[src/rtl/psum_requantizer.sv]
// Accumulates MAC partial sums per output pixel, rounds/shifts/saturates the result
// and queues it in a small FIFO towards ODS. Optional saturation counter: SAT_COUNT_EN.
module psum_requantizer #(
    parameter int ACCUMULATION_WIDTH = 32,
    parameter int IO_DATA_WIDTH      = 16,
    parameter int FIFO_DEPTH         = 4,
    parameter int SHIFT_WIDTH        = 5
) (
    input  logic                                 clk,
    input  logic                                 arst_n_in,
    input  logic                                 clear,
    input  logic [SHIFT_WIDTH-1:0]               shift_amt,
    input  logic                                 in_valid,
    output logic                                 in_ready,
    input  logic signed [ACCUMULATION_WIDTH-1:0] in_data,
    input  logic                                 in_first,
    input  logic                                 in_last,
    output logic                                 out_valid,
    input  logic                                 out_ready,
    output logic signed [IO_DATA_WIDTH-1:0]      out_data
`ifdef SAT_COUNT_EN
    ,
    output logic [15:0]                          sat_count
`endif
);

    localparam int AW = ACCUMULATION_WIDTH;
    localparam int IW = IO_DATA_WIDTH;
    localparam int PW = $clog2(FIFO_DEPTH);

    localparam logic signed [AW-1:0] ACC_MAX = {1'b0, {(AW-1){1'b1}}};
    localparam logic signed [AW-1:0] ACC_MIN = {1'b1, {(AW-1){1'b0}}};
    localparam logic signed [IW-1:0] OUT_MAX = {1'b0, {(IW-1){1'b1}}};
    localparam logic signed [IW-1:0] OUT_MIN = {1'b1, {(IW-1){1'b0}}};
    localparam logic signed [AW:0]   RND_ONE = 1;
    localparam logic [PW-1:0]        PTR_ONE = 1;
    localparam logic [PW:0]          CNT_ONE = 1;
    localparam logic [PW:0]          CNT_FULL = FIFO_DEPTH[PW:0];

    logic signed [AW-1:0] acc;
    logic signed [AW-1:0] base;
    logic [AW:0]          add_w;
    logic signed [AW-1:0] sum;
    logic [31:0]          sh_eff;
    logic signed [AW:0]   sum_ext;
    logic signed [AW:0]   rnd;
    logic signed [AW:0]   r;
    logic [AW-IW+1:0]     hi;
    logic                 q_sat;
    logic signed [IW-1:0] q;

    logic signed [IW-1:0] mem [FIFO_DEPTH];
    logic [PW-1:0]        rd_ptr;
    logic [PW-1:0]        wr_ptr;
    logic [PW-1:0]        rd_next;
    logic [PW:0]          count;
    logic [PW:0]          cnt_next;
    logic signed [IW-1:0] out_data_q;
    logic signed [IW-1:0] head_next;
    logic                 accept;
    logic                 push;
    logic                 pop;

    // Handshake: a beat transfers on in_valid && in_ready, a result leaves on
    // out_valid && out_ready; clear overrides both in the same cycle.
    assign in_ready  = (count != CNT_FULL);
    assign out_valid = (count != '0);
    assign out_data  = out_data_q;
    assign accept    = in_valid && in_ready && !clear;
    assign push      = accept && in_last;
    assign pop       = out_valid && out_ready && !clear;

    always_comb begin
        base  = in_first ? '0 : acc;
        add_w = {base[AW-1], base} + {in_data[AW-1], in_data};
        if (add_w[AW] != add_w[AW-1]) begin
            sum = add_w[AW] ? ACC_MIN : ACC_MAX;
        end else begin
            sum = add_w[AW-1:0];
        end

        sh_eff  = (32'(shift_amt) >= 32'(AW)) ? 32'(AW - 1) : 32'(shift_amt);
        // One extra bit keeps the rounding bias from overflowing at large sums.
        sum_ext = {sum[AW-1], sum};
        rnd     = (sh_eff == 32'd0) ? '0 : (RND_ONE << (sh_eff - 32'd1));
        r       = (sum_ext + rnd) >>> sh_eff;

        hi    = r[AW:IW-1];
        q_sat = !((&hi) || !(|hi));
        q     = q_sat ? (r[AW] ? OUT_MIN : OUT_MAX) : r[IW-1:0];
    end

    always_comb begin
        rd_next = pop ? (rd_ptr + PTR_ONE) : rd_ptr;
        case ({push, pop})
            2'b10:   cnt_next = count + CNT_ONE;
            2'b01:   cnt_next = count - CNT_ONE;
            default: cnt_next = count;
        endcase
        // A lone new entry is not in mem yet, so it is forwarded straight to the head.
        if (cnt_next == '0) begin
            head_next = out_data_q;
        end else if (push && (cnt_next == CNT_ONE)) begin
            head_next = q;
        end else begin
            head_next = mem[rd_next];
        end
    end

    always_ff @(posedge clk) begin
        if (push) begin
            mem[wr_ptr] <= q;
        end
    end

    always_ff @(posedge clk or negedge arst_n_in) begin
        if (!arst_n_in) begin
            acc        <= '0;
            rd_ptr     <= '0;
            wr_ptr     <= '0;
            count      <= '0;
            out_data_q <= '0;
        end else if (clear) begin
            acc    <= '0;
            rd_ptr <= '0;
            wr_ptr <= '0;
            count  <= '0;
        end else begin
            if (accept) begin
                acc <= in_last ? '0 : sum;
            end
            if (push) begin
                wr_ptr <= wr_ptr + PTR_ONE;
            end
            rd_ptr     <= rd_next;
            count      <= cnt_next;
            out_data_q <= head_next;
        end
    end

`ifdef SAT_COUNT_EN
    always_ff @(posedge clk or negedge arst_n_in) begin
        if (!arst_n_in) begin
            sat_count <= '0;
        end else if (clear) begin
            sat_count <= '0;
        end else if (push && q_sat && (sat_count != 16'hFFFF)) begin
            sat_count <= sat_count + 16'd1;
        end
    end
`endif

endmodule

[config.mk]
export PLATFORM = asap7
export DESIGN_NAME = psum_requantizer
export DESIGN_NICKNAME = d
export VERILOG_FILES = /design/src/rtl/psum_requantizer.sv
export SDC_FILE = /design/constraint.sdc
export NUM_CORES = 1
export LEC_CHECK = 0
export CORE_MARGIN = 2.5
export CORE_UTILIZATION = 55
export CORNER = BC
export CTS_CLUSTER_SIZE = 28
export DETAILED_ROUTE_END_ITERATION = 16
export DONT_BUFFER_PORTS = 1
export GPL_TIMING_DRIVEN = 0
export PLACE_DENSITY = 0.76
export SLEW_MARGIN = 20
export SYNTH_ARGS = -nofsm -noshare
export SYNTH_HDL_FRONTEND = slang
export SYNTH_SLANG_ARGS = --single-unit
[constraint.sdc]
# times in ps, capacitances in fF
create_clock -name clk -period 887 [get_ports clk]
set_input_delay 44.35 -clock clk [delete_from_list [all_inputs] [get_ports clk]]
set_output_delay 44.35 -clock clk [all_outputs]
set_load 3 [all_outputs]
# Word level (Yosys, flattened, before mapping)
# Memories as Yosys holds them, arrays and structs flattened.
# Index checks and enable logic that the tools add are counted.
[op_classes] n_addsub=7 mul=0 n_div=0 magnitude_cmp=0 eq_ne=5 n_shift=2 n_mux=18 bitwise=2 reduce_logical=17
[op_table] op="32-bit 2-to-1 mux" n=6
[op_table] op="16-bit 2-to-1 mux" n=3
[op_table] op="32-bit by 32-bit adder with 33-bit output" n=1
[op_table] op="32-bit by 33-bit adder with 33-bit output" n=1
[op_table] op="33-bit 2-to-1 mux" n=1
[op_table] op="1-bit by 32-bit << shifter with 33-bit output, first input constant" n=1
[op_table] op="33-bit by 5-bit >>> shifter with 33-bit output" n=1
[op_table] op="18-bit AND reduction" n=1
[op_table] op="18-bit OR reduction" n=1
[op_table] op="2-bit 2-to-1 mux" n=4
[op_table] op="1-bit logical AND" n=6
[op_table] op="3-bit case mux with 2 select lines" n=1
[op_table] op="5-bit by 1-bit subtractor with 6-bit output, second input constant" n=1
[op_table] op="5-bit logical NOT" n=1
[op_table] op="2-bit by 1-bit adder with 2-bit output, second input constant" n=2
[op_table] op="2-bit nonzero test" n=2
[op_table] op="3-bit by 1-bit adder with 3-bit output, second input constant" n=1
[op_table] op="3-bit by 1-bit equality test with 1-bit output, second input constant" n=1
[op_table] op="3-bit logical NOT" n=1
[op_table] op="3-bit 2-to-1 mux" n=1
[op_table] op="3-bit != test, second input constant" n=1
[op_table] op="3-bit nonzero test" n=1
[op_table] op="3-bit by 1-bit subtractor with 3-bit output, second input constant" n=1
[op_table] op="2-bit by 1-bit equality test with 1-bit output, second input constant" n=1
[op_table] op="7 further kinds" n=10
[totals] register_bits=55 latch_bits=0 ramBits=64 mem_bits_ro=0 inputBits=44 out_inout_bits=18 wordCells=57 mem_count=1
[mem_list] memory="mem" words=4 word_bits=16 rd=1 rd_clocked_by_memory_dff=0 wr=1 line="52" text="logic signed [IW-1:0] mem [FIFO_DEPTH];"

# Logic depth before layout (Yosys ltp)
# Gate-level depths: netlist (run 1).
[logic_depth] depth_word=11 mapped_depth=40 mapped_depth_nobuf=35

# Worst setup path before layout (run 1)
# Ideal clock, no wire load.
[synth_timing] path_kind="input -> register" startpoint="input port in_first" endpoint="memory mem[3][4] (netlist bit)" setup_ps=15.1 arrival_time_ps=934.6 t_required_ps=871.9 slack_ps=-62.7 path_stages=39 n_path_buf=7 cell_sequence="BUFx6f -> BUFx4f -> BUFx6f -> AOI221x1 -> AOI22x1 -> AO221x1 -> BUFx2 -> AOI211x1 -> OR3x1 -> AO21x1 -> AO32x1 -> FAx1 -> BUFx2 -> AND2x2 -> BUFx2 -> NOR2x1 -> AND4x1 -> FAx1 -> (+3 left out) -> NOR2x1 -> OA222x2 -> OA31x2 -> OA31x2 -> OR5x1 -> AND3x1 -> OA33x2 -> OA211x2 -> AND3x1 -> AO221x1 -> AOI221x1 -> AND4x1 -> AND5x1 -> NAND3x1 -> NAND3x1 -> BUFx2 -> OA21x2 -> OA21x2"
[synth_via] elab_chain_len=10 elab_cells_between_ends=13 cone_classes="2 x add/sub; 1 x eq/ne; 1 x shift; 5 x mux; 4 x reduce/logical"
[synth_rtl] element="start: declaration" line="16" text="input logic in_first,"
[synth_rtl] element="32-bit 2-to-1 mux *" line="74" text="base = in_first ? '0 : acc;"
[synth_rtl] element="32-bit by 32-bit adder with 33-bit output *" line="75" text="add_w = {base[AW-1], base} + {in_data[AW-1], in_data};"
[synth_rtl] element="32-bit 2-to-1 mux or 1-bit != test (tied branches)" line="77, 76"
[synth_rtl] element="32-bit 2-to-1 mux *" line="76" text="if (add_w[AW] != add_w[AW-1]) begin"
[synth_rtl] element="32-bit by 33-bit adder with 33-bit output *" line="86" text="r = (sum_ext + rnd) >>> sh_eff;"
[synth_rtl] element="33-bit by 5-bit >>> shifter with 33-bit output *" line="86"
[synth_rtl] element="18-bit OR reduction" line="89" text="q_sat = !((&hi) || !(|hi));"
[synth_rtl] element="1-bit logical NOT" line="89"
[synth_rtl] element="1-bit logical OR" line="89"
[synth_rtl] element="16-bit 2-to-1 mux *" line="90" text="q = q_sat ? (r[AW] ? OUT_MIN : OUT_MAX) : r[IW-1:0];"
[synth_rtl] element="end: declaration" line="52"
# Mark *: on every way between the ends. The rest lies on a longest branch, timed or not.

# Worst setup path in the final report (run 1)
[layout_timing] startpoint="register acc[16]" endpoint="memory mem[0][9] (netlist bit)"
[layout_via] elab_chain_len=10 elab_cells_between_ends=13 cone_classes="2 x add/sub; 1 x eq/ne; 1 x shift; 5 x mux; 4 x reduce/logical"
[layout_rtl] element="start: declaration" line="40" text="logic signed [AW-1:0] acc;"
[layout_rtl] element="start signal: assignment" line="130" text="acc <= in_last ? '0 : sum;"
[layout_rtl] element="32-bit 2-to-1 mux *" line="74"
[layout_rtl] element="32-bit by 32-bit adder with 33-bit output *" line="75"
[layout_rtl] element="32-bit 2-to-1 mux or 1-bit != test (tied branches)" line="77, 76"
[layout_rtl] element="32-bit 2-to-1 mux *" line="76"
[layout_rtl] element="32-bit by 33-bit adder with 33-bit output *" line="86"
[layout_rtl] element="33-bit by 5-bit >>> shifter with 33-bit output *" line="86"
[layout_rtl] element="18-bit OR reduction" line="89"
[layout_rtl] element="1-bit logical NOT" line="89"
[layout_rtl] element="1-bit logical OR" line="89"
[layout_rtl] element="16-bit 2-to-1 mux *" line="90"
# Marked as above.

==> run_results.csv, run 1 <==
group,metric,value,unit
logic_synthesis,ys_top_cells_by_area,"DFFASRHQNx1 8.4%, DFFHQNx1 7.5%, NAND2x1 7.0%",
floorplanning,rows,77,
placement,dp_cells,2334,
worst_setup_path,path_class,"reg -> reg",
clock_network,htree_levels,4,
routing,drt_wl_total,7.10,mm
logic_synthesis,ys_top_cells_by_count,"200 x NAND2x1, 179 x AND2x2, 173 x AO21x1, 141 x OA21x2, 116 x INVx1",
worst_setup_path,endpoint_kind,"flop",
routing,routedWlPerCell,2.86,um
sta,rsz0062_at_grt,"yes",
worst_setup_path,startpoint_type,"flop",
grt,grt_max_degree,56,
worst_setup_path,crit_fanout,5,
sta,clock.fmax,1110,MHz
grt,busiest_layer,"M3",
worst_setup_path,cp.required,953,ps
placement,pre_cts_ws,-147,ps
sta,slew_headroom,76.4,%
clock_network,root_buffer,"BUFx4",
min_path,hp-class,"in -> reg",
logic_synthesis,synth.most_common_cell,"NAND2x1",
power_and_ir_drop,power,1.16,mW
flow_run,drv_cap,0,
placement,port_buffers,0,
clock_network,cts_tree,"built",
logic_synthesis,synth_ff_type,"DFFHQNx1",
logic_synthesis,synth_seq_cells,119,
floorplanning,core_area,440,um2
finish,fillers,2273,
sta,tightestPinTransition,75.5,ps
floorplanning,die_width,26.2,um
finish,final_area,275,um2
clock_network,cts.clk_slew.worst_paths,14,ps
finish,fin_util,62.5,%
sta,final-hold-violation-count,0,
routing,avgViaCountPerCell,8.94,
finish,drive_gt1_share,41.7,%
finish,antenna-diode-count,0,
routing,ant_nets,0,
power_and_ir_drop,power.leakage,188,nW
routing,drc,0,
grt,grt_pass1_wl,10.4,mm
floorplanning,dieArea,689,um2
logic_synthesis,ys_warn_count,1,
grt,use_m3,25.2,%
clock_network,clk_path_buf_depth,2,
floorplanning,io_pins,62,
sta,skew,6.76,ps
grt,grt_pass1_vias,19100,
grt,overflow,0,
logic_synthesis,synthArstFlopShare,46.2,%
outcome,outcome,"finished, violations left",
worst_setup_path,worstPathArrival,964,ps
placement,dpl_cell_area,256,um2
routing,drt_pass1_iterations,4,
outcome,violations,"negative setup slack",
grt,grt.total_usage,11.7,%
finish,fin_nets,2360,
worst_setup_path,critPathMaxStageDelay,55,ps
finish,instances_no_fill,2479,
grt,grt_util_m2,25.0,%
sta,slew_viol_final,0,
placement,dp.final_hpwl,5.46,mm
logic_synthesis,yosysSeqAreaShare,15.9,%
clock_network,clock_sinks,119,
worst_setup_path,crit_slowest_cell,"DFFASRHQNx1",
logic_synthesis,avgSynthCellArea,0.117,um2
clock_network,numCtsBuffers,17,
clock_network,clkLatencyLatePin,68,ps
floorplanning,die_h,26.2,um
sta,fin_ws,-11.3,ps
placement,place.gp.congestion,0.647,
logic_synthesis,synth_top_cell_area_share,8.40,%
logic_synthesis,netlist_instances,2126,
grt,use_m4,3.26,%
sta,fin_crit,898,ps
floorplanning,start_util,56.4,%
routing,wl_m4,946,um
power_and_ir_drop,ir_drop,3.70,mV
logic_synthesis,synth_area_leader_cell,"DFFASRHQNx1",
logic_synthesis,ys_types,56,
sta,setup_violations,39,
routing,via_count,22200,
routing,first_iter_violations,547,
finish,areaGrowthSynthToFinish,10.8,%
logic_synthesis,syn_area,248,um2
power_and_ir_drop,p_per_area,4210,mW/mm2
routing,drt-m2-wl,2.27,mm
routing,wl_m3,3.65,mm
sta,period_share,101,%
==> cells in the final DEF (no fill, tap or decap), types with 7 or more instances in the layout <==
master / instances
AND3x1: 102
BUFx2: 110
OR3x1: 112
AO22x2: 7
OAI21x1: 56
AND4x1: 34
AOI22x1: 14
AND2x2: 170
AO21x1: 172
AO211x2: 19
DFFASRHQNx1: 55
NAND3x1: 16
BUFx10: 16
AOI221x1: 17
AOI211x1: 22
BUFx3: 115
OR5x1: 12
NOR3x1: 11
AO22x1: 14
OAI22x1: 27
OA211x2: 75
XOR2x2: 42
XNOR2x2: 51
INVx1: 115
DFFHQNx1: 64
AO31x2: 15
OR2x2: 80
NAND2x1: 198
AO32x1: 33
AND2x4: 11
OR4x1: 40
NOR2x1: 73
AOI21x1: 62
AO221x1: 42
TIEHIx1: 55
BUFx6f: 15
OA31x2: 16
OA21x2: 141
MAJx2: 18
==> final cells by class <==
class	instances	area, um2	share of cell area [%]
clock buffers	19	4.24	1.54
multi-input cells	1753	194	70.6
flip-flops and latches	119	39.5	14.4
inverters	117	5.18	1.88
clock inverters	13	2.73	0.991
tie cells	55	2.41	0.875
repair buffers	113	10.5	3.82
plain buffers	136	11.7	4.26
well taps	154	4.49	1.63
==> routing by layer <==
metal	vias up	share of wire [%]
M7	-	0
M6	0	0.014
M5	2	3.2
M4	154	13
M3	1778	51
M2	12100	32
M1	8095	-
==> state kept, by name, summed over array words and instances (netlist names) <==
register and cells:
acc 32, wr_ptr 2, out_data 16, rd_ptr 2, count 3, mem 64
==> worst paths after layout <==
| path | slack, ps | start | cells after the start | end |
|---|---|---|---|---|
| max | -11 | acc[16] | 41 | mem[0][9] |
| min | 7 | in_valid | 3 | acc[31] |
| max reg2reg | -11 | acc[16] | 41 | mem[0][9] |
| min reg2reg | 40 | acc[31] | 1 | acc[31] |
| max in group asynchronous | 846 | arst_n_in | 3 | acc[17] |
| min in group asynchronous | 8 | arst_n_in | 3 | out_data[1] |
==> cells by family (layout without fill, tap and decap cells) <==
| kind of cell | count (synthesis) | in the layout | share of synthesized area [%] |
|---|---|---|---|
| buffers and inverters | 253 | 398 | 6.44 |
| XOR/XNOR | 93 | 93 | 6.01 |
| adder cells (fa/ha/maj) | 22 | 22 | 1.28 |
| flip-flops | 119 | 119 | 15.9 |
| other | 1 | 55 | 0.0176 |
| AND/OR/NAND/NOR | 887 | 887 | 33.2 |
| AO/OA/AOI/OAI | 751 | 751 | 37.2 |
==> stage by stage <==
step / hold slack [ps] / setup TNS, ps
2_1_floorplan: 27.4 / -859
3_3_place_gp: 35.6 / -9452
4_1_cts: 0.991 / 0
3_5_place_dp: 35.3 / -9843
5_1_grt: 3.52 / -1156
6_report: 6.55 / -189
==> worst max-delay path, delay by kind of cell, from the launching register on <==
family          cells  cell delay [ps]
compound gates     18              356
buf+inv             7              113
fa+ha+maj           3               84
simple gates       12              255
flops               1               55
xor+xnor            1               23
==> report_power, final <==
group | switching [mW] | internal [mW] | leakage [nW] | total (mW)
combinational | 0.324 | 0.294 | 169 | 0.619
sequential | 0.0290 | 0.243 | 14.5 | 0.272
clock | 0.117 | 0.150 | 5.33 | 0.268
==> repair_timing <==
action | in CTS | in global routing
pin swaps | 46 | 46
resized for setup | 24 | 25
setup buffers | 64 | 38
gates cloned | 1 | 1
endpoints found under the hold margin | 60 | 14
endpoints found under the setup margin | 75 | 75
hold buffers | 5 | 2
No activity file was read; power rests on OpenSTA's default activity.
==> inputs of run 2 (changes only) <==
- CTS_CLUSTER_DIAMETER: unset -> 15
- RECOVER_POWER: unset -> 50
- SKIP_LAST_GASP: unset -> 1
==> run_results.csv, run 2 (synthesis results as in run 1) <==
group,metric,value,unit
outcome,outcome,"finished, violations left",
outcome,violations,"negative setup slack",
placement,place.gp.congestion,0.647,
routing,via_count,22400,
floorplanning,rows,77,
worst_setup_path,startpoint_type,"flop",
routing,drt_pass1_iterations,4,
worst_setup_path,r2r_slack,-11,ps
min_path,hold_path_depth,3,
floorplanning,dieArea,689,um2
floorplanning,die_width,26.2,um
routing,drc,0,
min_path,hp-class,"in -> reg",
routing,avgViaCountPerCell,9.02,
clock_network,root_buffer,"BUFx4",
clock_network,clkLatencyLatePin,69,ps
finish,areaGrowthSynthToFinish,10.6,%
min_path,holdPathEnd,"wr_ptr[0]",
sta,skew,6.96,ps
sta,setup_violations,33,
sta,tightestPinTransition,115,ps
floorplanning,io_pins,62,
finish,fillers,2276,
clock_network,htree_levels,4,
finish,layout_common_cells,"198 x NAND2x1, 172 x AO21x1, 171 x AND2x2",
floorplanning,start_util,56.4,%
sta,slew_viol_final,0,
power_and_ir_drop,p_per_area,4210,mW/mm2
placement,dpl_cell_area,256,um2
sta,final.setup.tns,-174,ps
routing,first_iter_violations,468,
worst_setup_path,r2r-end,"mem[0][9]",
power_and_ir_drop,power,1.16,mW
worst_setup_path,crit_slowest_cell,"DFFASRHQNx1",
placement,pre_cts_ws,-147,ps
routing,routedWlPerCell,2.87,um
grt,grt_max_degree,56,
sta,fin_crit,898,ps
min_path,min_from,"in_last",
sta,rsz0062_at_grt,"yes",
placement,port_buffers,0,
sta,final-hold-violation-count,0,
grt,grt.total_usage,11.7,%
routing,ant_nets,0,
floorplanning,die_h,26.2,um
sta,period_share,101,%
routing,wl_m3,3.64,mm
finish,antenna-diode-count,0,
placement,dp_cells,2334,
sta,clock.fmax,1110,MHz
flow_run,drv_cap,0,
sta,slew_headroom,64.0,%
finish,largest_reg_flops,64,
routing,drt-m2-wl,2.26,mm
power_and_ir_drop,ir_drop,3.68,mV
clock_network,cts.clk_slew.worst_paths,14,ps
sta,fin_ws,-11.0,ps
finish,regMostFlops,"mem",
worst_setup_path,path_class,"reg -> reg",
finish,instances_no_fill,2479,
finish,final_area,274,um2
grt,overflow,0,
finish,fin_nets,2360,
placement,dp.final_hpwl,5.46,mm
clock_network,clock_sinks,119,
routing,wl_m4,952,um
worst_setup_path,critPathMaxStageDelay,55,ps
routing,drt_wl_total,7.11,mm
clock_network,cts_tree,"built",
grt,grt_pass1_wl,10.4,mm
worst_setup_path,r2r_start,"acc[16]",
worst_setup_path,critical_path.top_delay_family,"compound AO/OA/AOI/OAI gates",
worst_setup_path,cp.required,953,ps
worst_setup_path,r2r_cells,41,
finish,drive_gt1_share,41.7,%
clock_network,clk_path_buf_depth,2,
power_and_ir_drop,power.leakage,188,nW
finish,layout_commonest_cell,"NAND2x1",
grt,grt_pass1_vias,19100,
worst_setup_path,critPathBufInv,7,
worst_setup_path,worstPathArrival,964,ps
worst_setup_path,endpoint_kind,"flop",
worst_setup_path,crit_fanout,5,
floorplanning,core_area,440,um2
clock_network,numCtsBuffers,17,
run 2: cell types whose count changed in the layout (fill, tap and decap cells not counted):
cell     previous run  this run
AND2x2            170       171
AND2x4             11        10
AO22x1             14        15
AO22x2              7         6
BUFx12              1         0
BUFx16f             1         0
BUFx2             110       112
BUFx3             115       116
BUFx6f             15        14
run 2: area by class of cell:
type                       instances  area [um2]  area share (%)
buffer                           136        11.6            4.24
clock buffer                      19        4.24            1.55
clock inverter                    13        2.73           0.993
inverter                         117        5.18            1.89
multi-input combinational       1753         194            70.7
sequential                       119        39.5            14.4
tap                              154        4.49            1.64
tie                               55        2.41           0.876
timing repair buffer             113        10.1            3.68
run 2: metal layers:
| layer | up-vias | track usage [%] | share of wire, % |
|---|---|---|---|
| M7 | - | 0 | 0 |
| M6 | 0 | 0 | 0 |
| M5 | 2 | 2.80 | 3.5 |
| M4 | 210 | 3.26 | 13 |
| M3 | 1924 | 25.2 | 51 |
| M2 | 12100 | 25.0 | 32 |
| M1 | 8095 | - | - |
run 2: power breakdown:
| part | leakage, nW | switching (mW) | internal, mW |
|---|---|---|---|
| Combinational | 168 | 0.324 | 0.292 |
| Sequential | 14.5 | 0.0290 | 0.243 |
| Clock | 5.33 | 0.117 | 0.151 |
run 2: tightest hold or removal path, stage by stage:
cell	delay, ps
AND3x1	18
NAND2x1	16
OAI21x1	7
run 2: worst max path at each step:
stage	startpoint	cells past startpoint	end	slack [ps]
after detailed placement	in_first	37	mem[0][2]	-147
final	acc[16]	41	mem[0][9]	-11
after global routing	acc[16]	41	mem[0][9]	-26
after CTS	acc[16]	39	mem[2][2]	0.7
after global placement	in_first	37	mem[0][2]	-141
after floorplan	in_first	40	mem[0][2]	-22
run 2: repair_timing:
action | in CTS | in global routing
hold buffers | 5 | 2
pin swaps | 46 | 45
endpoints found under the setup margin | 75 | 75
gates cloned | 1 | 1
resized for setup | 24 | 22
setup buffers | 64 | 38
hold endpoints to repair | 60 | 14
run 2: stage by stage:
step	util (%)	hold WS, ps
after floorplan	-	27.4
after global placement	58.2	35.6
after detailed placement	58.2	35.3
after CTS	61.3	0.991
after global routing	62.4	3.52
final	62.4	6.06
